--- config.mk ---
export PLATFORM = asap7
export DESIGN_NAME = sync_fire_sched_flat
export DESIGN_NICKNAME = d
export VERILOG_FILES = /design/src/rtl/sync_fire_sched_if.sv /design/src/rtl/sync_fire_sched.sv /design/src/flat_wrapper.sv
export SDC_FILE = /design/constraint.sdc
export NUM_CORES = 1
export LEC_CHECK = 0
export BUFFER_PORTS_ARGS = -buffer_cell BUFx4_ASAP7_75t_R
export CORE_AREA = 1.5 1.5 11.8 12
export CORNER = TC
export CTS_BUF_LIST = BUFx8_ASAP7_75t_R
export DETAILED_ROUTE_END_ITERATION = 8
export DIE_AREA = 0 0 13.3 13.5
export PLACE_DENSITY = 0.7
export SKIP_LAST_GASP = 1
export SYNTH_ARGS = -nofsm -noshare
export SYNTH_HDL_FRONTEND = slang
export SYNTH_SLANG_ARGS = --single-unit
--- constraint.sdc ---
# times in ps, capacitances in fF
create_clock -name clk -period 440 [get_ports clk]
set_clock_uncertainty 10 [all_clocks]
set_input_delay 22 -clock clk [delete_from_list [all_inputs] [get_ports clk]]
set_output_delay 22 -clock clk [all_outputs]
set_load 0.5 [all_outputs]
--- src/rtl/sync_fire_sched_if.sv ---
// rtl/sync_fire_sched_if.sv - signal bundle between gate-level model and firing scheduler
interface sync_fire_sched_if #(
    parameter int N  = 8,
    parameter int IW = $clog2(N),
    parameter int CW = 16
);
    logic          en;
    logic [N-1:0]  precap;
    logic [N-1:0]  state;
    logic [IW-1:0] ext_sel;
    logic [N-1:0]  fire_onehot;
    logic [IW-1:0] fire_idx;
    logic          fire_valid;
    logic          quiescent;
    logic          hazard;
    logic [IW-1:0] hazard_idx;
    logic [CW-1:0] fire_count;

    modport master (
        output en, precap, state, ext_sel,
        input  fire_onehot, fire_idx, fire_valid, quiescent, hazard, hazard_idx, fire_count
    );

    modport slave (
        input  en, precap, state, ext_sel,
        output fire_onehot, fire_idx, fire_valid, quiescent, hazard, hazard_idx, fire_count
    );
endinterface

--- src/rtl/sync_fire_sched.sv ---
// rtl/sync_fire_sched.sv - excitation-aware single-fire scheduler with hazard detection
module sync_fire_sched #(
    parameter int          N         = 8,
    parameter int          IW        = $clog2(N),
    parameter int          MODE      = 0,
    parameter logic [15:0] LFSR_SEED = 16'hACE1,
    parameter int          CW        = 16
) (
    input logic            clk,
    input logic            reset,
    sync_fire_sched_if.slave bus
);
    localparam logic [IW:0]   N_EXT = (IW+1)'(N);
    localparam logic [IW-1:0] LAST  = IW'(N - 1);

    logic [N-1:0]  excited;
    logic [IW-1:0] ptr;
    logic [15:0]   lfsr;
    logic [N-1:0]  pexc;
    logic [N-1:0]  pfire;
    logic          hazard_q;
    logic [IW-1:0] hazard_idx_q;
    logic [CW-1:0] count_q;

    logic [IW-1:0] start;
    logic [IW:0]   cand;
    logic          found;
    logic [IW-1:0] sel_idx;
    logic          fire;
    logic [N-1:0]  onehot;
    logic [N-1:0]  viol;
    logic [IW-1:0] viol_idx;

    assign excited = bus.precap ^ bus.state;

    // Scan origin: pointer for round-robin, low LFSR bits (if in range) for random.
    always_comb begin
        start = '0;
        if (MODE == 0) begin
            start = ptr;
        end else if (MODE == 1) begin
            if ({1'b0, lfsr[IW-1:0]} < N_EXT)
                start = lfsr[IW-1:0];
        end
    end

    always_comb begin
        found   = 1'b0;
        sel_idx = '0;
        cand    = '0;
        if (MODE == 2) begin
            if (({1'b0, bus.ext_sel} < N_EXT) && excited[bus.ext_sel]) begin
                found   = 1'b1;
                sel_idx = bus.ext_sel;
            end
        end else begin
            for (int k = 0; k < N; k++) begin
                cand = {1'b0, start} + (IW+1)'(k);
                if (cand >= N_EXT)
                    cand = cand - N_EXT;
                if (!found && excited[cand[IW-1:0]]) begin
                    found   = 1'b1;
                    sel_idx = cand[IW-1:0];
                end
            end
        end
    end

    // Reset gating keeps the capture enables dead while reset is held.
    assign fire   = reset & bus.en & found;
    assign onehot = fire ? (N'(1) << sel_idx) : '0;

    assign viol = pexc & ~pfire & ~excited;

    always_comb begin
        viol_idx = '0;
        for (int i = N - 1; i >= 0; i--) begin
            if (viol[i])
                viol_idx = IW'(i);
        end
    end

    always_ff @(posedge clk or negedge reset) begin
        if (!reset) begin
            ptr          <= '0;
            lfsr         <= LFSR_SEED;
            pexc         <= '0;
            pfire        <= '0;
            hazard_q     <= 1'b0;
            hazard_idx_q <= '0;
            count_q      <= '0;
        end else if (bus.en) begin
            pexc  <= excited;
            pfire <= onehot;
            lfsr  <= {1'b0, lfsr[15:1]} ^ (lfsr[0] ? 16'hB400 : 16'h0000);
            if (MODE == 0 && fire)
                ptr <= (sel_idx == LAST) ? '0 : sel_idx + 1'b1;
            if (!hazard_q && |viol) begin
                hazard_q     <= 1'b1;
                hazard_idx_q <= viol_idx;
            end
            if (fire && count_q != {CW{1'b1}})
                count_q <= count_q + 1'b1;
        end
    end

    assign bus.fire_onehot = onehot;
    assign bus.fire_idx    = fire ? sel_idx : '0;
    assign bus.fire_valid  = fire;
    assign bus.quiescent   = ~|excited;
    assign bus.hazard      = hazard_q;
    assign bus.hazard_idx  = hazard_idx_q;
    assign bus.fire_count  = count_q;
endmodule
--- src/flat_wrapper.sv ---
// flat-port wrapper written by rule: the top's interface ports become plain ports
module sync_fire_sched_flat 
#(
    parameter int          N         = 8,
    parameter int          IW        = $clog2(N),
    parameter int          MODE      = 0,
    parameter logic [15:0] LFSR_SEED = 16'hACE1,
    parameter int          CW        = 16
)
  (clk, reset, bus_en, bus_precap, bus_state, bus_ext_sel, bus_fire_onehot, bus_fire_idx, bus_fire_valid, bus_quiescent, bus_hazard, bus_hazard_idx, bus_fire_count);
  sync_fire_sched_if #(.N(N), .IW(IW), .CW(CW)) bus_i ();
  input logic clk;
  input logic reset;
  input wire logic [$bits(bus_i.en)-1:0] bus_en;
  input wire logic [$bits(bus_i.precap)-1:0] bus_precap;
  input wire logic [$bits(bus_i.state)-1:0] bus_state;
  input wire logic [$bits(bus_i.ext_sel)-1:0] bus_ext_sel;
  output wire logic [$bits(bus_i.fire_onehot)-1:0] bus_fire_onehot;
  output wire logic [$bits(bus_i.fire_idx)-1:0] bus_fire_idx;
  output wire logic [$bits(bus_i.fire_valid)-1:0] bus_fire_valid;
  output wire logic [$bits(bus_i.quiescent)-1:0] bus_quiescent;
  output wire logic [$bits(bus_i.hazard)-1:0] bus_hazard;
  output wire logic [$bits(bus_i.hazard_idx)-1:0] bus_hazard_idx;
  output wire logic [$bits(bus_i.fire_count)-1:0] bus_fire_count;
  assign bus_i.en = bus_en;
  assign bus_i.precap = bus_precap;
  assign bus_i.state = bus_state;
  assign bus_i.ext_sel = bus_ext_sel;
  assign bus_fire_onehot = bus_i.fire_onehot;
  assign bus_fire_idx = bus_i.fire_idx;
  assign bus_fire_valid = bus_i.fire_valid;
  assign bus_quiescent = bus_i.quiescent;
  assign bus_hazard = bus_i.hazard;
  assign bus_hazard_idx = bus_i.hazard_idx;
  assign bus_fire_count = bus_i.fire_count;
  sync_fire_sched #(.N(N), .IW(IW), .MODE(MODE), .LFSR_SEED(LFSR_SEED), .CW(CW)) u_core (.clk(clk), .reset(reset), .bus(bus_i));
endmodule
==> results of run 1 <==
==> logic make-up after synthesis <==
group / synth area share
simple gates: 0.290
compound gates: 0.222
buf+inv: 0.0684
flops: 0.319
xor+xnor: 0.0989
other cells: 0.000945
==> stage by stage <==
stage               TNS, ps  cells  worst slack [ps]
floorplan                 0    386             0.385
global placement      -31.4    544             -8.71
detailed placement    -50.7    544             -11.5
CTS                    -548    570             -52.9
global route           -773    575             -64.7
finish                 -588    575             -53.4
==> power by group <==
group	leakage, nW	internal [mW]	switching [mW]	total [mW]
clock	1.45	0.0416	0.0384	0.0801
sequential	6.77	0.124	0.0213	0.145
combinational	41.0	0.443	0.380	0.823
==> area by class of cell <==
class	instances	area [µm²]	share of cell area
flip-flops and latches	39	14.8	0.240
repair buffers	119	11.5	0.187
clock inverters	3	0.233	0.00378
tie cells	39	1.71	0.0277
inverters	41	1.84	0.0298
multi-input cells	253	28.5	0.462
well taps	76	2.22	0.0359
clock buffers	5	0.875	0.0142
==> flip-flops by register name, indices dropped and copies added, names as in the netlist <==
signal                 cells
u_core.bus.hazard          1
u_core.bus.hazard_idx      3
u_core.ptr                 3
u_core.bus.fire_count     16
u_core.pexc                8
u_core.pfire               8
==> layout by cell type, fill, tap and decap left out, drive strengths merged, types with 2 or more instances in the layout <==
| cell | count |
|---|---|
| BUF | 124 |
| INV | 44 |
| DFFASRHQN | 39 |
| TIEHI | 39 |
| AND2 | 27 |
| OR3 | 25 |
| AND3 | 24 |
| NAND2 | 23 |
| XNOR2 | 23 |
| AO21 | 17 |
| NOR2 | 15 |
| OA21 | 14 |
| OR4 | 11 |
| OAI21 | 9 |
| OA33 | 8 |
| AOI21 | 6 |
| XOR2 | 5 |
| AO32 | 5 |
| OR2 | 4 |
| AO22 | 4 |
| NAND3 | 4 |
| NOR3 | 4 |
| AND4 | 4 |
| OA211 | 3 |
| OAI22 | 3 |
| AO31 | 3 |
| AOI22 | 2 |
| AOI221 | 2 |
| AO33 | 2 |
| AO221 | 2 |
==> routing by layer <==
layer,wire [µm],up-vias,GRT usage
M7,0,-,0
M3,551,270,0.152
M5,42,0,0.0203
M6,0,0,0
M2,419,2148,0.169
M4,103,44,0.0127
M1,-,1480,-
==> how the worst max path moves through the flow <==
| stage | startpoint | end | slack [ps] | cells past startpoint |
|---|---|---|---|---|
| after floorplan | u_core.bus.fire_count[1] | u_core.bus.fire_count[5] | 0.4 | 10 |
| after global placement | u_core.ptr[0] | bus_fire_onehot[4] | -9 | 11 |
| after detailed placement | u_core.ptr[0] | bus_fire_onehot[4] | -11 | 11 |
| after CTS | u_core.ptr[0] | bus_fire_onehot[5] | -53 | 13 |
| after global routing | u_core.ptr[0] | bus_fire_onehot[2] | -65 | 12 |
| final | u_core.ptr[0] | bus_fire_onehot[0] | -53 | 11 |
==> critical path, delay by kind of cell, from the launching register on <==
family / cells / cell delay [ps]
flops: 1 / 72
simple gates: 6 / 178
buf+inv: 3 / 77
xor+xnor: 1 / 39
compound gates: 1 / 42
==> repair_timing <==
item,in CTS,in global routing
cloned,0,1
endpoints found under the setup margin,18,22
gates resized for setup,6,2
setup buffers,14,4
pin swaps,6,3
endpoints found under the hold margin,39,0
hold buffers,4,0
==> flow_summary.json, run 1 <==
{
  "critPathLaunchType": "register",
  "fillers": 572,
  "antenna_left": 0,
  "crit_type": "register to output port",
  "regToRegSetupSlack_ps": -14,
  "post_dp_cell_area_um2": 58.4,
  "dp_hpwl_um": 844,
  "worst_path_max_delay_cell": "DFFASRHQNx1",
  "synth_top_area_frac": 0.319,
  "setup_viol": 16,
  "row_count": 38,
  "hold_slack_ps": 13.0,
  "grt_pass1_wl_mm": 1.76,
  "coreArea_um2": 105,
  "cp.arrival_ps": 461,
  "r2r_cells": 12,
  "place_congestion": 0.559,
  "yosys_warnings": 1,
  "crit_fanout": 8,
  "grt_overflow": 0,
  "rr_endpoint": "u_core.pfire[0]",
  "cts.sinks": 39,
  "drc": 0,
  "p_per_area_nw_per_um2": 17000,
  "dieHeight_um": 13.5,
  "peakVddDrop_v": 0.00729,
  "ys.flop_type": "DFFASRHQNx1",
  "worstReg2RegStart": "u_core.ptr[0]",
  "start_util": 0.440,
  "pin_count": 55,
  "grt_usage": 0.0731,
  "hold_path_class": "input port to asynchronous set/reset pin",
  "detail_route.wl_per_cell_um": 1.94,
  "viasPerCell": 6.86,
  "required_ps": 408,
  "clock-root-buffer": "BUFx8",
  "p_total_mw": 1.05,
  "netlist_instances": 348,
  "portBuffers": 51,
  "status": "complete, but fails checks",
  "design_area_um2": 61.7,
  "synthArstFlopShare": 1.00,
  "synth-seq-cells": 39,
  "avgSynthCellArea_um2": 0.133,
  "finalCriticalPeriod_ps": 493,
  "h-tree-depth": 2,
  "violations": "negative setup slack",
  "num-nets-final": 520,
  "yosysTopAreaCell": "DFFASRHQNx1",
  "die_area_um2": 180,
  "final_core_util": 0.586,
  "grt_max_degree": 30,
  "max_freq_ghz": 2.03,
  "die_x_um": 13.3,
  "clk_latency_ps": 49,
  "grt_pass1_vias": 3629,
  "drive_gt1_frac": 0.457,
  "end_kind": "output port",
  "cts.path.max_buffers": 2,
  "fin_crit_sh": 1.12,
  "slew_headroom": 0.603,
  "syn_area_um2": 46.3,
  "power_leakage_nw": 49.2,
  "first_pass_iters": 4,
  "antennaDiodeCount": 0,
  "slowest_delay_ps": 73,
  "cts_buffers": 5,
  "worstPathCellList": "BUFx6f -> NOR2x2 -> XNOR2x2 -> OR4x1 -> AND4x1 -> AND3x2 -> OA211x2 -> OR3x2 -> BUFx3 -> NOR3x1 -> BUFx4f",
  "ys_seq_area_frac": 0.319,
  "drv_slew": 0,
  "grt_setup_unrepaired": "true",
  "cts_tree": "built",
  "synthTopCellsByArea": "DFFASRHQNx1 32%, XNOR2x2 5.9%, AND2x2 4.9%, NAND2x1 4.3%, AND3x1 4.2%",
  "drtIter0Drc": 86,
  "path_clk_slew_ps": 16,
  "ys_types": 43,
  "max_cap_violations": 0,
  "hold_violations": 0,
  "routed_wl_mm": 1.12,
  "synth_common_cells": "39 x DFFASRHQNx1, 38 x INVx1, 26 x AND2x2",
  "setup_ws_ps": -53.4,
  "yosysMostFrequentCell": "DFFASRHQNx1",
  "vias": 3942,
  "syn_to_final_growth_pct": 33.2,
  "tightest_slew_ps": 127
}
Note: power is estimated with default switching activity, not from simulation.
==> run 2, diff against run 1 <==
--- a/config.mk
+++ b/config.mk
@@ -12,7 +12,9 @@
 export DETAILED_ROUTE_END_ITERATION = 8
 export DIE_AREA = 0 0 13.3 13.5
 export PLACE_DENSITY = 0.7
+export SETUP_SLACK_MARGIN = 20.0
 export SKIP_LAST_GASP = 1
 export SYNTH_ARGS = -nofsm -noshare
 export SYNTH_HDL_FRONTEND = slang
 export SYNTH_SLANG_ARGS = --single-unit
+export TNS_END_PERCENT = 50
==> flow_summary.json, run 2 (synthesized netlist as in run 1, its figures left out) <==
{
  "clock-root-buffer": "BUFx8",
  "grt_pass1_vias": 3689,
  "status": "complete, but fails checks",
  "drtIter0Drc": 98,
  "place_congestion": 0.567,
  "cts_tree": "built",
  "power_leakage_nw": 51.6,
  "die_area_um2": 180,
  "start_util": 0.440,
  "multi_input_area_um2": 29.1,
  "peakVddDrop_v": 0.00638,
  "mostFrequentLayoutCell": "BUFx3",
  "post-place-ws_ps": -10.3,
  "drive_gt1_frac": 0.457,
  "hold_path_class": "input port to asynchronous set/reset pin",
  "cts.path.max_buffers": 2,
  "syn_to_final_growth_pct": 35.7,
  "hold_violations": 0,
  "finalCriticalPeriod_ps": 498,
  "grt_overflow": 0,
  "required_ps": 408,
  "worst_path_max_delay_cell": "DFFASRHQNx1",
  "critPathLaunchType": "register",
  "finalNonFillerCells": 575,
  "slowest_delay_ps": 74,
  "end_kind": "output port",
  "m2_length_um": 395,
  "place_inst": 539,
  "route.m4.wl_um": 96,
  "path_clk_slew_ps": 15,
  "violations": "negative setup slack",
  "fin_tns_setup_ps": -872,
  "p_total_mw": 1.08,
  "drv_slew": 0,
  "fin_crit_sh": 1.13,
  "cts.sinks": 39,
  "slew_headroom": 0.751,
  "crit_fanout": 6,
  "setup_viol": 33,
  "path_buf_inv": 5,
  "cts_buffers": 5,
  "fillers": 566,
  "row_count": 38,
  "num-nets-final": 520,
  "die_x_um": 13.3,
  "antenna_left": 0,
  "max_cap_violations": 0,
  "grt_setup_unrepaired": "true",
  "tightest_slew_ps": 79.7,
  "routed_wl_mm": 1.11,
  "dr_wl_m3_um": 577,
  "portBuffers": 51,
  "clk_latency_ps": 47,
  "vias": 3915,
  "h-tree-depth": 2,
  "worstPathCellList": "BUFx6f -> AND2x4 -> BUFx6f -> AOI22x1 -> AND3x1 -> BUFx3 -> AOI221x1 -> AND3x4 -> OA211x2 -> BUFx3 -> NOR3x2 -> NOR2x1 -> AND2x2 -> BUFx4",
  "routed.top_layer": "M5",
  "max_freq_ghz": 2.01,
  "mostFrequentLayoutCells": "50 x BUFx3, 45 x BUFx4, 40 x INVx1",
  "coreArea_um2": 105,
  "dieHeight_um": 13.5,
  "setup_ws_ps": -58.4,
  "grt_max_degree": 28,
  "grt_usage": 0.0745,
  "grt_pass1_wl_mm": 1.77,
  "viasPerCell": 6.81,
  "p_per_area_nw_per_um2": 17100,
  "regArea_um2": 14.8,
  "largest_reg_flops": 16,
  "antennaDiodeCount": 0,
  "pin_count": 55,
  "crit_type": "register to output port",
  "detail_route.wl_per_cell_um": 1.93,
  "drc": 0,
  "final_core_util": 0.597,
  "first_pass_iters": 4,
  "cp_top_family": "simple AND/OR/NAND/NOR gates",
  "cp.arrival_ps": 466,
  "dp_hpwl_um": 843
}
-- run 2: cell count changes in the layout (fill, tap and decap cells not counted), moves of 4 or more --
cell | previous run | this run
BUFx4f | 1 | 5
BUFx6f | 7 | 16
AND2x4 | 1 | 5
AND2x2 | 26 | 22
BUFx3 | 57 | 50
BUFx4 | 50 | 45
-- run 2: path summary, 6_finish.rpt --
check	startpoint	end	slack [ps]	cells past startpoint
max in group asynchronous	reset	u_core.bus.fire_count[9]	347	4
worst min-delay path	reset	u_core.bus.fire_count[14]	6	3
worst min register to register	u_core.bus.hazard	u_core.bus.hazard	49	1
min in group clk	bus_en	u_core.pfire[4]	14	2
worst max register to register	u_core.ptr[0]	u_core.bus.fire_count[8]	-26	14
worst max-delay path	u_core.ptr[0]	bus_fire_onehot[2]	-58	14
-- run 2: repair_timing --
item                                   4_1_cts  5_1_grt
endpoints found under the hold margin       39        0
setup endpoints to repair                   35       37
hold buffers                                 3        0
cloned                                       1        0
pin swaps                                    9       12
setup buffers                               12       12
resized for setup                            9       23
-- run 2: worst min-delay path, cell delays in order --
cell   delay [ps]
BUFx2          13
BUFx2          16
BUFx4          38
-- run 2: where the power goes --
part | switching [mW] | internal, mW
clock | 0.0348 | 0.0401
combinational | 0.398 | 0.460
sequential | 0.0199 | 0.124
-- run 2: area by class of cell --
class,instances,share of cell area
tap,76,0.0353
inverter,41,0.0292
clock buffer,5,0.0139
sequential,39,0.235
clock inverter,3,0.00232
tie,39,0.0272
timing repair buffer,119,0.193
multi-input combinational,253,0.464
-- run 2: through the flow --
step | hold slack (ps) | instance area (µm²)
3_5_place_dp | 34.7 | 58.0
3_3_place_gp | 34.0 | 58.0
4_1_cts | 6.55 | 60.8
5_1_grt | 6.77 | 62.8
2_1_floorplan | -9.16 | 47.9
6_report | 5.94 | 62.8
-- run 2: routing by layer --
layer  vias to the layer above  global-route usage
M5                           0              0.0196
M2                        2159               0.160
M6                           0                   0
M3                         230               0.161
M4                          49              0.0192
M7                           -                   0
M1                        1477                   -
